## config.mk

```make
export PLATFORM = asap7
export DESIGN_NAME = alu_cmd_sequencer
export DESIGN_NICKNAME = d
export VERILOG_FILES = /design/src/rtl/alu_cmd_sequencer.sv
export SDC_FILE = /design/constraint.sdc
export NUM_CORES = 1
export LEC_CHECK = 0
export ABC_AREA = 1
export BUFFER_PORTS_ARGS = -buffer_cell BUFx2_ASAP7_75t_R
export CAP_MARGIN = 5
export CORE_MARGIN = 2
export CORE_UTILIZATION = 51
export CORNER = BC
export CTS_CLUSTER_DIAMETER = 15
export DETAILED_ROUTE_END_ITERATION = 6
export PLACE_DENSITY = 0.79
export SYNTH_ARGS = -nofsm -noshare
export SYNTH_HDL_FRONTEND = slang
export SYNTH_SLANG_ARGS = --single-unit
```

## constraint.sdc

```tcl
# times in ps, capacitances in fF
create_clock -name clk -period 190 [get_ports clk]
set_clock_uncertainty 10 [all_clocks]
set_input_delay 38 -clock clk [delete_from_list [all_inputs] [get_ports clk]]
set_output_delay 38 -clock clk [all_outputs]
set_load 1 [all_outputs]
```

## src/rtl/alu_cmd_sequencer.sv

```systemverilog
// Command sequencer for an external combinational ALU: registers one command, captures the
// ALU result a cycle later and queues {data, z, c} in a first-word-fall-through result FIFO.
module alu_cmd_sequencer #(
   parameter int N     = 31,
   parameter int DEPTH = 4
) (
   input  logic                   clk,
   input  logic                   rst_n,
   input  logic                   cmd_valid,
   output logic                   cmd_ready,
   input  logic [N:0]             cmd_a,
   input  logic [N:0]             cmd_b,
   input  logic [2:0]             cmd_op,
   output logic [N:0]             alu_a,
   output logic [N:0]             alu_b,
   output logic [2:0]             alu_op,
   input  logic [N:0]             alu_out,
   input  logic                   alu_z,
   input  logic                   alu_c,
   output logic                   res_valid,
   input  logic                   res_ready,
   output logic [N:0]             res_data,
   output logic                   res_z,
   output logic                   res_c,
   output logic [$clog2(DEPTH):0] fifo_count,
   output logic                   busy
);

   localparam int AW = $clog2(DEPTH);
   localparam int CW = AW + 1;
   localparam int EW = N + 3;

   typedef enum logic {
      IDLE = 1'b0,
      EXEC = 1'b1
   } state_e;

   state_e         state_q, state_d;
   logic [N:0]     alu_a_q, alu_a_d;
   logic [N:0]     alu_b_q, alu_b_d;
   logic [2:0]     alu_op_q, alu_op_d;
   logic [AW-1:0]  wr_ptr_q, wr_ptr_d;
   logic [AW-1:0]  rd_ptr_q, rd_ptr_d;
   logic [CW-1:0]  count_q, count_d;
   logic [EW-1:0]  mem_q [DEPTH];
   logic [EW-1:0]  head;
   logic           accept;
   logic           wr_en;
   logic           rd_en;

   // Handshakes: a command transfers on a rising edge with cmd_valid && cmd_ready, a result
   // on a rising edge with res_valid && res_ready; the offering side holds its data until then.
   assign cmd_ready = (state_q == IDLE) && (count_q < CW'(DEPTH));
   assign accept    = cmd_valid && cmd_ready;
   assign wr_en     = (state_q == EXEC);
   assign res_valid = (count_q != '0);
   assign rd_en     = res_valid && res_ready;

   always_comb begin
      state_d  = state_q;
      alu_a_d  = alu_a_q;
      alu_b_d  = alu_b_q;
      alu_op_d = alu_op_q;
      wr_ptr_d = wr_ptr_q;
      rd_ptr_d = rd_ptr_q;
      count_d  = count_q;
      case (state_q)
         IDLE: begin
            if (accept) begin
               alu_a_d  = cmd_a;
               alu_b_d  = cmd_b;
               alu_op_d = cmd_op;
               state_d  = EXEC;
            end
         end
         EXEC: begin
            state_d  = IDLE;
            wr_ptr_d = wr_ptr_q + AW'(1);
         end
         default: state_d = IDLE;
      endcase
      if (rd_en) begin
         rd_ptr_d = rd_ptr_q + AW'(1);
      end
      // A write can never meet a full FIFO because admission already required free space.
      case ({wr_en, rd_en})
         2'b10:   count_d = count_q + CW'(1);
         2'b01:   count_d = count_q - CW'(1);
         default: count_d = count_q;
      endcase
   end

   always_ff @(posedge clk or negedge rst_n) begin
      if (!rst_n) begin
         state_q  <= IDLE;
         alu_a_q  <= '0;
         alu_b_q  <= '0;
         alu_op_q <= '0;
         wr_ptr_q <= '0;
         rd_ptr_q <= '0;
         count_q  <= '0;
      end else begin
         state_q  <= state_d;
         alu_a_q  <= alu_a_d;
         alu_b_q  <= alu_b_d;
         alu_op_q <= alu_op_d;
         wr_ptr_q <= wr_ptr_d;
         rd_ptr_q <= rd_ptr_d;
         count_q  <= count_d;
      end
   end

   // Storage is deliberately not reset; the pointers and count alone define what is valid.
   always_ff @(posedge clk) begin
      if (wr_en) begin
         mem_q[wr_ptr_q] <= {alu_out, alu_z, alu_c};
      end
   end

   assign head                       = mem_q[rd_ptr_q];
   assign {res_data, res_z, res_c}   = res_valid ? head : '0;
   assign alu_a                      = alu_a_q;
   assign alu_b                      = alu_b_q;
   assign alu_op                     = alu_op_q;
   assign fifo_count                 = count_q;
   assign busy                       = (state_q == EXEC);

endmodule

```

==> impl_metrics.toml, run 1 <==
[drt]
top_layer = "M7"
vias = 12700
drt-pass1-iter-count = 4
wl_m3_um = 2380
drc = 0
postRouteAntennaNets = 0
wl_m4_um = 627
wl_per_cell_um = 2.56
wl_m2_um = 1360
routed_wl_um = 4740
drtIter0Drc = 328
detail_route.vias_per_cell = 6.87

[yosys]
synth_most_common_cell = "AO21x1"
ys_seq_elements = 211
synth_common_cells = "AO21x1, NOR2x1, DFFHQNx1"
ys_top_cells_by_area = "DFFHQNx1, DFFASRHQNx1, AO21x1"
synth_cells = 968
synth_cell_types = 30
yosys.area.top_type = "DFFHQNx1"
synth_top_area_frac = 0.291
ys.flop_type = "DFFHQNx1"
synth-async-reset-ratio = 0.355
ys_warn_count = 1
syn_area_sq_um = 136
ys_seq_area_frac = 0.499
avgSynthCellArea_sq_um = 0.141

[global_routing]
grt.total_usage = 0.106
grt_pass1_wl_um = 5740
grt_pass1_vias = 10800
grt-ovfl-total = 0
grt_max_degree = 37

[floorplanning]
core_sq_um = 259
dieWidth_um = 20.4
die_y_um = 20.4
initial_core_util = 0.527
num_io_pins = 212
die-area_sq_um = 414
row_count = 59

[status]
violations = "setup timing"
status = "finished, violations left"

[cts]
cts_tree = "done"
numCtsBuffers = 25
cts.path.max_buffers = 3
clockRootBuffer = "BUFx4"
ctsHtreeMaxLevel = 1
clk_latency_ps = 71
cts_num_sinks = 211
clk_pin_slew_ps = 13

[cells_and_area]
diodes = 0
fillers = 951
area_growth_pct = 52.5
layout-drive-gt1-share = 0.553
stdcell_count = 1852
final_nets = 1822

[power_and_ir_drop]
cellPowerDensity_nw_per_um2 = 55300
ir_drop_mv = 28.9
p_leak_nw = 124

[worst_setup_path]
worstSetupPathType = "reg -> out"
crit_path_start = "rd_ptr_q[0]$_DFFE_PN0P_"
path_delay_family = "flip-flops"
crit_required_ps = 142
worst-path-buf-inv = 3
critPathLaunchType = "flip-flop"
path_depth = 6
regToRegEndpoint = "alu_op[2]$_DFFE_PN0P_"
regToRegSetupSlack_ps = -22
crit_path_end_kind = "output pin"
rr_worst_depth = 9
worstPathMaxFanout = 21
endpoint = "res_data[7]"
arrival_ps = 223
slowest_stage = "DFFASRHQNx1"
worstReg2RegStart = "busy$_DFF_PN0_"
slowest_delay_ps = 49
path_cells = "INVx2, BUFx6f, AO21x1, AO21x1, AOI21x1, BUFx2"
worst_path_most_repeated_cell = "AO21x1"

[timing]
setup_viol = 223
fin_setup_tns_ps = -4191
final.setup.worst_slack_ps = -81.2
fmax_mhz = 3690
tightest_slew_ps = 48.0
finalCritPeriodShare = 1.43
hold_viol_final = 0
period_minus_slack_ps = 271
max_slew_margin = 0.850
rsz0062_at_grt = "yes"
slew_viol_final = 0

[placement]
hpwlAfterDp_um = 2200
portBuffers = 211
gp_congestion = 0.581
dp.cells = 1352
dp_slack_ps = -5.95

[job]
max_cap_viol_count = 0

[worst_hold_path]
hold_class = "in -> reg"
==> cells by family (layout without fill, tap and decap cells) <==
family,after synthesis,in the layout,synth area share
AO/OA/AOI/OAI,377,377,0.264
AND/OR/NAND/NOR,225,228,0.148
flip-flops,211,211,0.499
buffers and inverters,149,838,0.0837
XOR/XNOR,5,5,0.00587
other,1,75,0.000320
==> worst reg2reg max path, delay by kind of cell, from the launching register on <==
kind            cells  stage delay, ps
compound gates      1              13
buf+inv             6             101
flops               1              42
simple gates        2              32
==> worst min-delay path by stage <==
stage	from	depth (start not counted)	end
final	cmd_b[15]	5	alu_b[15]$_DFFE_PN0P_
after global routing	cmd_b[11]	5	alu_b[11]$_DFFE_PN0P_
after CTS	cmd_a[14]	4	alu_a[14]$_DFFE_PN0P_
after detailed placement	rst_n	1	alu_a[18]$_DFFE_PN0P_
after global placement	rst_n	1	alu_a[18]$_DFFE_PN0P_
after floorplan	rst_n	0	alu_a[0]$_DFFE_PN0P_
==> state kept, by name, indices dropped and copies added, names as in the netlist <==
name        cells
alu_op          3
mem_q         136
rd_ptr_q        2
fifo_count      3
alu_a          32
busy            1
wr_ptr_q        2
alu_b          32
==> where the power goes <==
part | total [mW] | internal (mW) | switching [mW]
Sequential | 3.77 | 3.10 | 0.666
Clock | 1.32 | 0.711 | 0.611
Combinational | 6.42 | 3.75 | 2.66
==> final cells by class <==
class	instances	area (sq um)	share of cell area
Tie cell	75	3.28	0.0158
Timing Repair Buffer	716	63.4	0.305
Multi-Input combinational cell	610	60.5	0.291
Clock buffer	42	5.66	0.0272
Inverter	78	3.59	0.0172
Tap cell	118	3.44	0.0165
Clock inverter	2	0.0875	0.000420
Sequential cell	211	68.1	0.327
==> timing repair <==
action                                 CTS  global route
setup buffers                           44            76
resized for setup                       61           200
hold buffers                           289            51
endpoints found under the hold margin  281            51
pin swaps                               22            30
setup endpoints to repair               81           217
cloned                                   2            26
==> layer usage <==
| layer | vias to the layer above | track usage |
|---|---|---|
| M3 | 1197 | 0.227 |
| M1 | 4585 | - |
| M2 | 6706 | 0.214 |
| M5 | 4 | 0.0358 |
| M6 | 4 | 0 |
| M7 | - | 0.00137 |
| M4 | 235 | 0.0404 |
==> cells in the final DEF (no fill, tap or decap), types with 2 or more instances in the layout <==
cell type	instances
AND2x4	2
AND3x4	4
AO21x1	210
AO21x2	63
AOI21x1	34
BUFx10	2
BUFx12f	18
BUFx2	427
BUFx3	215
BUFx4	5
BUFx4f	14
BUFx6f	55
BUFx8	22
DFFASRHQNx1	75
DFFHQNx1	136
INVx1	74
INVx2	5
NAND2x1	58
NAND2x2	17
NAND3x1	2
NOR2x1	107
NOR2x2	35
OA21x2	68
TIEHIx1	75
XOR2x2	4
==> stage by stage <==
stage / power (mW) / util / hold WS (ps) / area (sq um)
2_1_floorplan: 7.28 / - / 11.1 / 140
3_3_place_gp: 8.30 / 0.606 / 32.0 / 157
3_5_place_dp: 8.35 / 0.606 / 32.1 / 157
4_1_cts: 10.4 / 0.732 / -7.83 / 189
5_1_grt: 11.8 / 0.804 / 2.77 / 208
6_report: 11.5 / 0.804 / 6.54 / 208
No activity file was read; power rests on OpenSTA's default activity.
==> run 2: changes to the inputs <==
CORE_UTILIZATION = 50   (was 51)
PLACE_DENSITY = 0.77   (was 0.79)
==> run 2 against run 1 <==
Compared with the run above:
- the flow still finishes with violations (setup timing)
- core utilization fell by 4.7 points
- non-clock buffer count fell by 38
- clock power rose by 11%
- cell area fell by 3.0%
- die area rose by 1.6%
- clock-buffer cell count fell by 1
- combinational power fell by 1%
- largest cell class unchanged
==> impl_metrics.toml, run 2 (synthesized netlist as in run 1, its figures left out) <==
[status]
status = "finished, violations left"
violations = "setup timing"

[worst_setup_path]
rr_worst_depth = 7
regToRegEndpoint = "alu_b[25]$_DFFE_PN0P_"
crit_required_ps = 142
crit_path_end_kind = "output pin"
worstSetupPathType = "reg -> out"
regToRegSetupSlack_ps = -19
critPathLaunchType = "flip-flop"
worstPathMaxFanout = 20
worstReg2RegStart = "fifo_count[2]$_DFFE_PN0P_"
arrival_ps = 230

[floorplanning]
core_sq_um = 267
die-area_sq_um = 421
dieWidth_um = 20.5
initial_core_util = 0.512
row_count = 60
num_io_pins = 212
die_y_um = 20.5

[cells_and_area]
final_core_util = 0.757
regMostFlops = "mem_q"
fillers = 1027
layout_commonest_cell = "BUFx2"
largest_reg_flops = 136
stdcell_count = 1810
area_growth_pct = 47.9
diodes = 0
layout-drive-gt1-share = 0.525
fin_area_sq_um = 202
mostFrequentLayoutCells = "BUFx2, AO21x1, BUFx3"
final_nets = 1780

[worst_hold_path]
hold_class = "in -> reg"
hold_depth = 3
hp-start = "cmd_valid"
hold_end = "busy$_DFF_PN0_"

[placement]
gp_congestion = 0.550
dp.cells = 1353
dp_slack_ps = -8.69
portBuffers = 211
hpwlAfterDp_um = 2200
placed_cell_area_sq_um = 157

[drt]
vias = 12400
wl_per_cell_um = 2.41
drtIter0Drc = 292
drt-pass1-iter-count = 4
routed_wl_um = 4370
detail_route.vias_per_cell = 6.83
drc = 0
postRouteAntennaNets = 0

[power_and_ir_drop]
cellPowerDensity_nw_per_um2 = 57200
ir_drop_mv = 28.3
power_mw = 11.6
p_leak_nw = 118

[timing]
rsz0062_at_grt = "yes"
setup_viol = 156
slew_viol_final = 0
hold_viol_final = 0
period_minus_slack_ps = 278
finalCritPeriodShare = 1.46
tightest_slew_ps = 89.2
max_slew_margin = 0.721
fin_setup_tns_ps = -3704
final.setup.worst_slack_ps = -88.1
fmax_mhz = 3600
holdWs_ps = 2.97

[cts]
cts.path.max_buffers = 3
clockRootBuffer = "BUFx4"
clk_latency_ps = 71
clk_pin_slew_ps = 15
cts_num_sinks = 211
numCtsBuffers = 24
cts_tree = "done"
ctsHtreeMaxLevel = 1

[global_routing]
grt-ovfl-total = 0
grt_pass1_vias = 11100
grt_pass1_wl_um = 5820
grt.total_usage = 0.105
grt_max_degree = 37

[job]
max_cap_viol_count = 0
==> run 2: cell count changes in the layout (fill, tap and decap cells not counted), moves of 3 or more <==
cell and delta:
NOR2x1 +33, NOR2x2 -33, BUFx3 -16, BUFx6f -24
BUFx12 +5, NAND2x1 -3, INVx1 -3, BUFx4f -6
==> run 2: per-layer routing <==
layer	wire length [um]	share of wire	GRT usage	vias up
M7	0	0	0.00172	-
M6	0	0	0	0
M5	324	0.074	0.0405	0
M4	511	0.12	0.0363	244
M3	2270	0.52	0.229	1088
M2	1260	0.29	0.201	6544
M1	-	-	-	4494
==> run 2: area by class of cell <==
cell class,count,area [sq um],area share
Tie cell,75,3.28,0.0162
Clock buffer,41,6.42,0.0318
Timing Repair Buffer,678,58.8,0.291
Sequential cell,211,68.1,0.337
Multi-Input combinational cell,607,58.2,0.288
Inverter,78,3.62,0.0179
Tap cell,120,3.50,0.0173
==> run 2: worst max-delay path by stage <==
stage	cells after the start	start	slack (ps)	to
5_1_grt	6	rd_ptr_q[1]$_DFFE_PN0P_	-95	res_data[1]
3_5_place_dp	5	rd_ptr_q[1]$_DFFE_PN0P_	-9	res_data[28]
3_3_place_gp	5	rd_ptr_q[1]$_DFFE_PN0P_	-8	res_data[28]
2_1_floorplan	4	fifo_count[1]$_DFFE_PN0P_	2	res_data[10]
6_report	6	rd_ptr_q[1]$_DFFE_PN0P_	-88	res_data[1]
4_1_cts	7	rd_ptr_q[1]$_DFFE_PN0P_	-78	res_data[22]
==> run 2: where the power goes <==
part           switching (mW)  internal, mW  total [mW]
sequential              0.642          3.10        3.74
combinational            2.58          3.76        6.35
clock                   0.611         0.854        1.46
==> run 2: timing repair <==
item | CTS | global route
hold endpoints to repair | 230 | 59
gates cloned | 4 | 6
setup buffers | 47 | 49
hold buffers | 290 | 21
pin swaps | 24 | 13
gates resized for setup | 84 | 107
setup endpoints to repair | 84 | 157
==> run 2: worst max-delay path: stages, from the launching register on <==
cell and delay, ps:
DFFASRHQNx1 45, BUFx3 23, BUFx12f 16, AO21x1 21, AO21x1 17, AOI21x1 10
BUFx3 16
==> run 3: changes to the inputs <==
CORE_UTILIZATION = 51   (was 50)
PLACE_DENSITY = 0.79   (was 0.77)
RECOVER_POWER = 25   (was not set)
==> run 3 against run 2 <==
Compared with the run above:
- the flow still finishes with violations (setup timing)
- via count increased by 3.0%
- sequential power is essentially flat
- critical path depth unchanged
- combinational power increased by 1%
- hold slack better by 3.6 ps
- global-route usage is 0.16 points higher
- non-clock buffer count rose by 38
- core utilization grew 4.7 points
- cell count up 2.3%
- maximum frequency increased by 2.5%
- worst setup slack improved by 6.9 ps
- highest routed layer is now M7
==> impl_metrics.toml, run 3 (synthesized netlist as in run 1, its figures left out) <==
[cts]
cts_num_sinks = 211
clk_latency_ps = 71
clockRootBuffer = "BUFx4"
ctsHtreeMaxLevel = 1
cts.path.max_buffers = 3
numCtsBuffers = 25
cts_tree = "done"
clk_pin_slew_ps = 13

[worst_setup_path]
rr_worst_depth = 8
slowest_delay_ps = 49
crit_path_end_kind = "output pin"
path_cells = "INVx2, BUFx6f, AO21x1, AO21x1, AOI21x1, BUFx2"
critPathLaunchType = "flip-flop"
crit_required_ps = 142
slowest_stage = "DFFASRHQNx1"
regToRegSetupSlack_ps = -22
worstSetupPathType = "reg -> out"
arrival_ps = 223
worstPathMaxFanout = 21
worstReg2RegStart = "busy$_DFF_PN0_"
crit_path_start = "rd_ptr_q[0]$_DFFE_PN0P_"
worst_path_most_repeated_cell = "AO21x1"
regToRegEndpoint = "mem_q[0][7]$_DFFE_PP_"

[cells_and_area]
diodes = 0
final_nets = 1822
layout_commonest_cell = "BUFx2"
largest_reg_flops = 136
stdcell_count = 1852
fin_area_sq_um = 208
area_growth_pct = 52.4
fillers = 952
seqCellArea_sq_um = 68.1
layout-drive-gt1-share = 0.553
regMostFlops = "mem_q"
mostFrequentLayoutCells = "BUFx2, BUFx3, AO21x1"
multi_input_area_sq_um = 60.5
final_core_util = 0.804

[job]
max_cap_viol_count = 0

[drt]
wl_m3_um = 2380
drt-pass1-iter-count = 4
wl_per_cell_um = 2.56
drtIter0Drc = 332
drc = 0
postRouteAntennaNets = 0
vias = 12700
wl_m2_um = 1350
wl_m4_um = 628
routed_wl_um = 4740
detail_route.vias_per_cell = 6.88

[status]
status = "finished, violations left"
violations = "setup timing"

[placement]
dp_slack_ps = -5.95
gp_congestion = 0.581
hpwlAfterDp_um = 2200
portBuffers = 211
placed_cell_area_sq_um = 157
dp.cells = 1352

[timing]
rsz0062_at_grt = "yes"
period_minus_slack_ps = 271
fmax_mhz = 3690
max_slew_margin = 0.805
finalCritPeriodShare = 1.43
final.setup.worst_slack_ps = -81.2
tightest_slew_ps = 62.5
hold_viol_final = 0
slew_viol_final = 0
setup_viol = 224

[floorplanning]
core_sq_um = 259
dieWidth_um = 20.4
die-area_sq_um = 414
die_y_um = 20.4
initial_core_util = 0.527
num_io_pins = 212
row_count = 59

[power_and_ir_drop]
cellPowerDensity_nw_per_um2 = 55300
ir_drop_mv = 28.9
p_leak_nw = 124
power_mw = 11.5

[global_routing]
grt_pass1_wl_um = 5740
grt_pass1_vias = 10800
grt-ovfl-total = 0
grt_max_degree = 37
grt.total_usage = 0.106

[worst_hold_path]
hold_end = "alu_a[31]$_DFFE_PN0P_"
hold_class = "in -> reg"
hp-start = "cmd_a[31]"
hold_depth = 5
run 3: critical path: cells and delay by family, from the launching register on:
kind	cells	cell delay, ps
compound gates	3	48
buf+inv	3	45
flops	1	49
run 3: power breakdown:
| group | total (mW) | leakage [nW] | switching, mW | internal [mW] |
|---|---|---|---|---|
| registers | 3.77 | 29.3 | 0.665 | 3.10 |
| clock network | 1.32 | 4.61 | 0.611 | 0.711 |
| logic | 6.42 | 90.5 | 2.66 | 3.75 |
| total | 11.5 | 124 | 3.94 | 7.56 |
run 3: through the flow:
stage,setup TNS [ps],hold slack (ps)
after floorplan,0,11.1
after global routing,-5132,2.77
after global placement,-120,32.0
final,-4184,6.59
after detailed placement,-143,32.1
after CTS,-2759,-7.83
run 3: final cells by class:
| type | count | share of cell area |
|---|---|---|
| Sequential cell | 211 | 0.327 |
| Timing Repair Buffer | 716 | 0.305 |
| Multi-Input combinational cell | 610 | 0.291 |
| Clock buffer | 42 | 0.0272 |
| Inverter | 78 | 0.0172 |
| Tap cell | 118 | 0.0165 |
| Tie cell | 75 | 0.0158 |
| Clock inverter | 2 | 0.000420 |
run 3: metal layers:
| metal | up-vias | share of wire | GRT usage |
|---|---|---|---|
| M1 | 4585 | - | - |
| M2 | 6710 | 0.29 | 0.214 |
| M3 | 1201 | 0.50 | 0.227 |
| M4 | 235 | 0.13 | 0.0404 |
| M5 | 4 | 0.078 | 0.0358 |
| M6 | 4 | 0 | 0 |
| M7 | - | 0.0023 | 0.00137 |
run 3: worst max path at each step:
stage	slack [ps]	to	cells after the start
after global routing	-89	res_data[5]	6
after CTS	-78	res_data[14]	6
final	-81	res_data[7]	6
after global placement	-6	res_data[30]	5
after detailed placement	-6	res_data[31]	5
after floorplan	2	res_data[10]	4
run 3: what timing repair did:
item                       in CTS  in global routing
hold endpoints to repair      281                 51
setup buffers                  44                 76
hold buffers                  289                 51
gates cloned                    2                 26
resized for setup              61                200
setup endpoints to repair      81                217
pin swaps                      22                 30
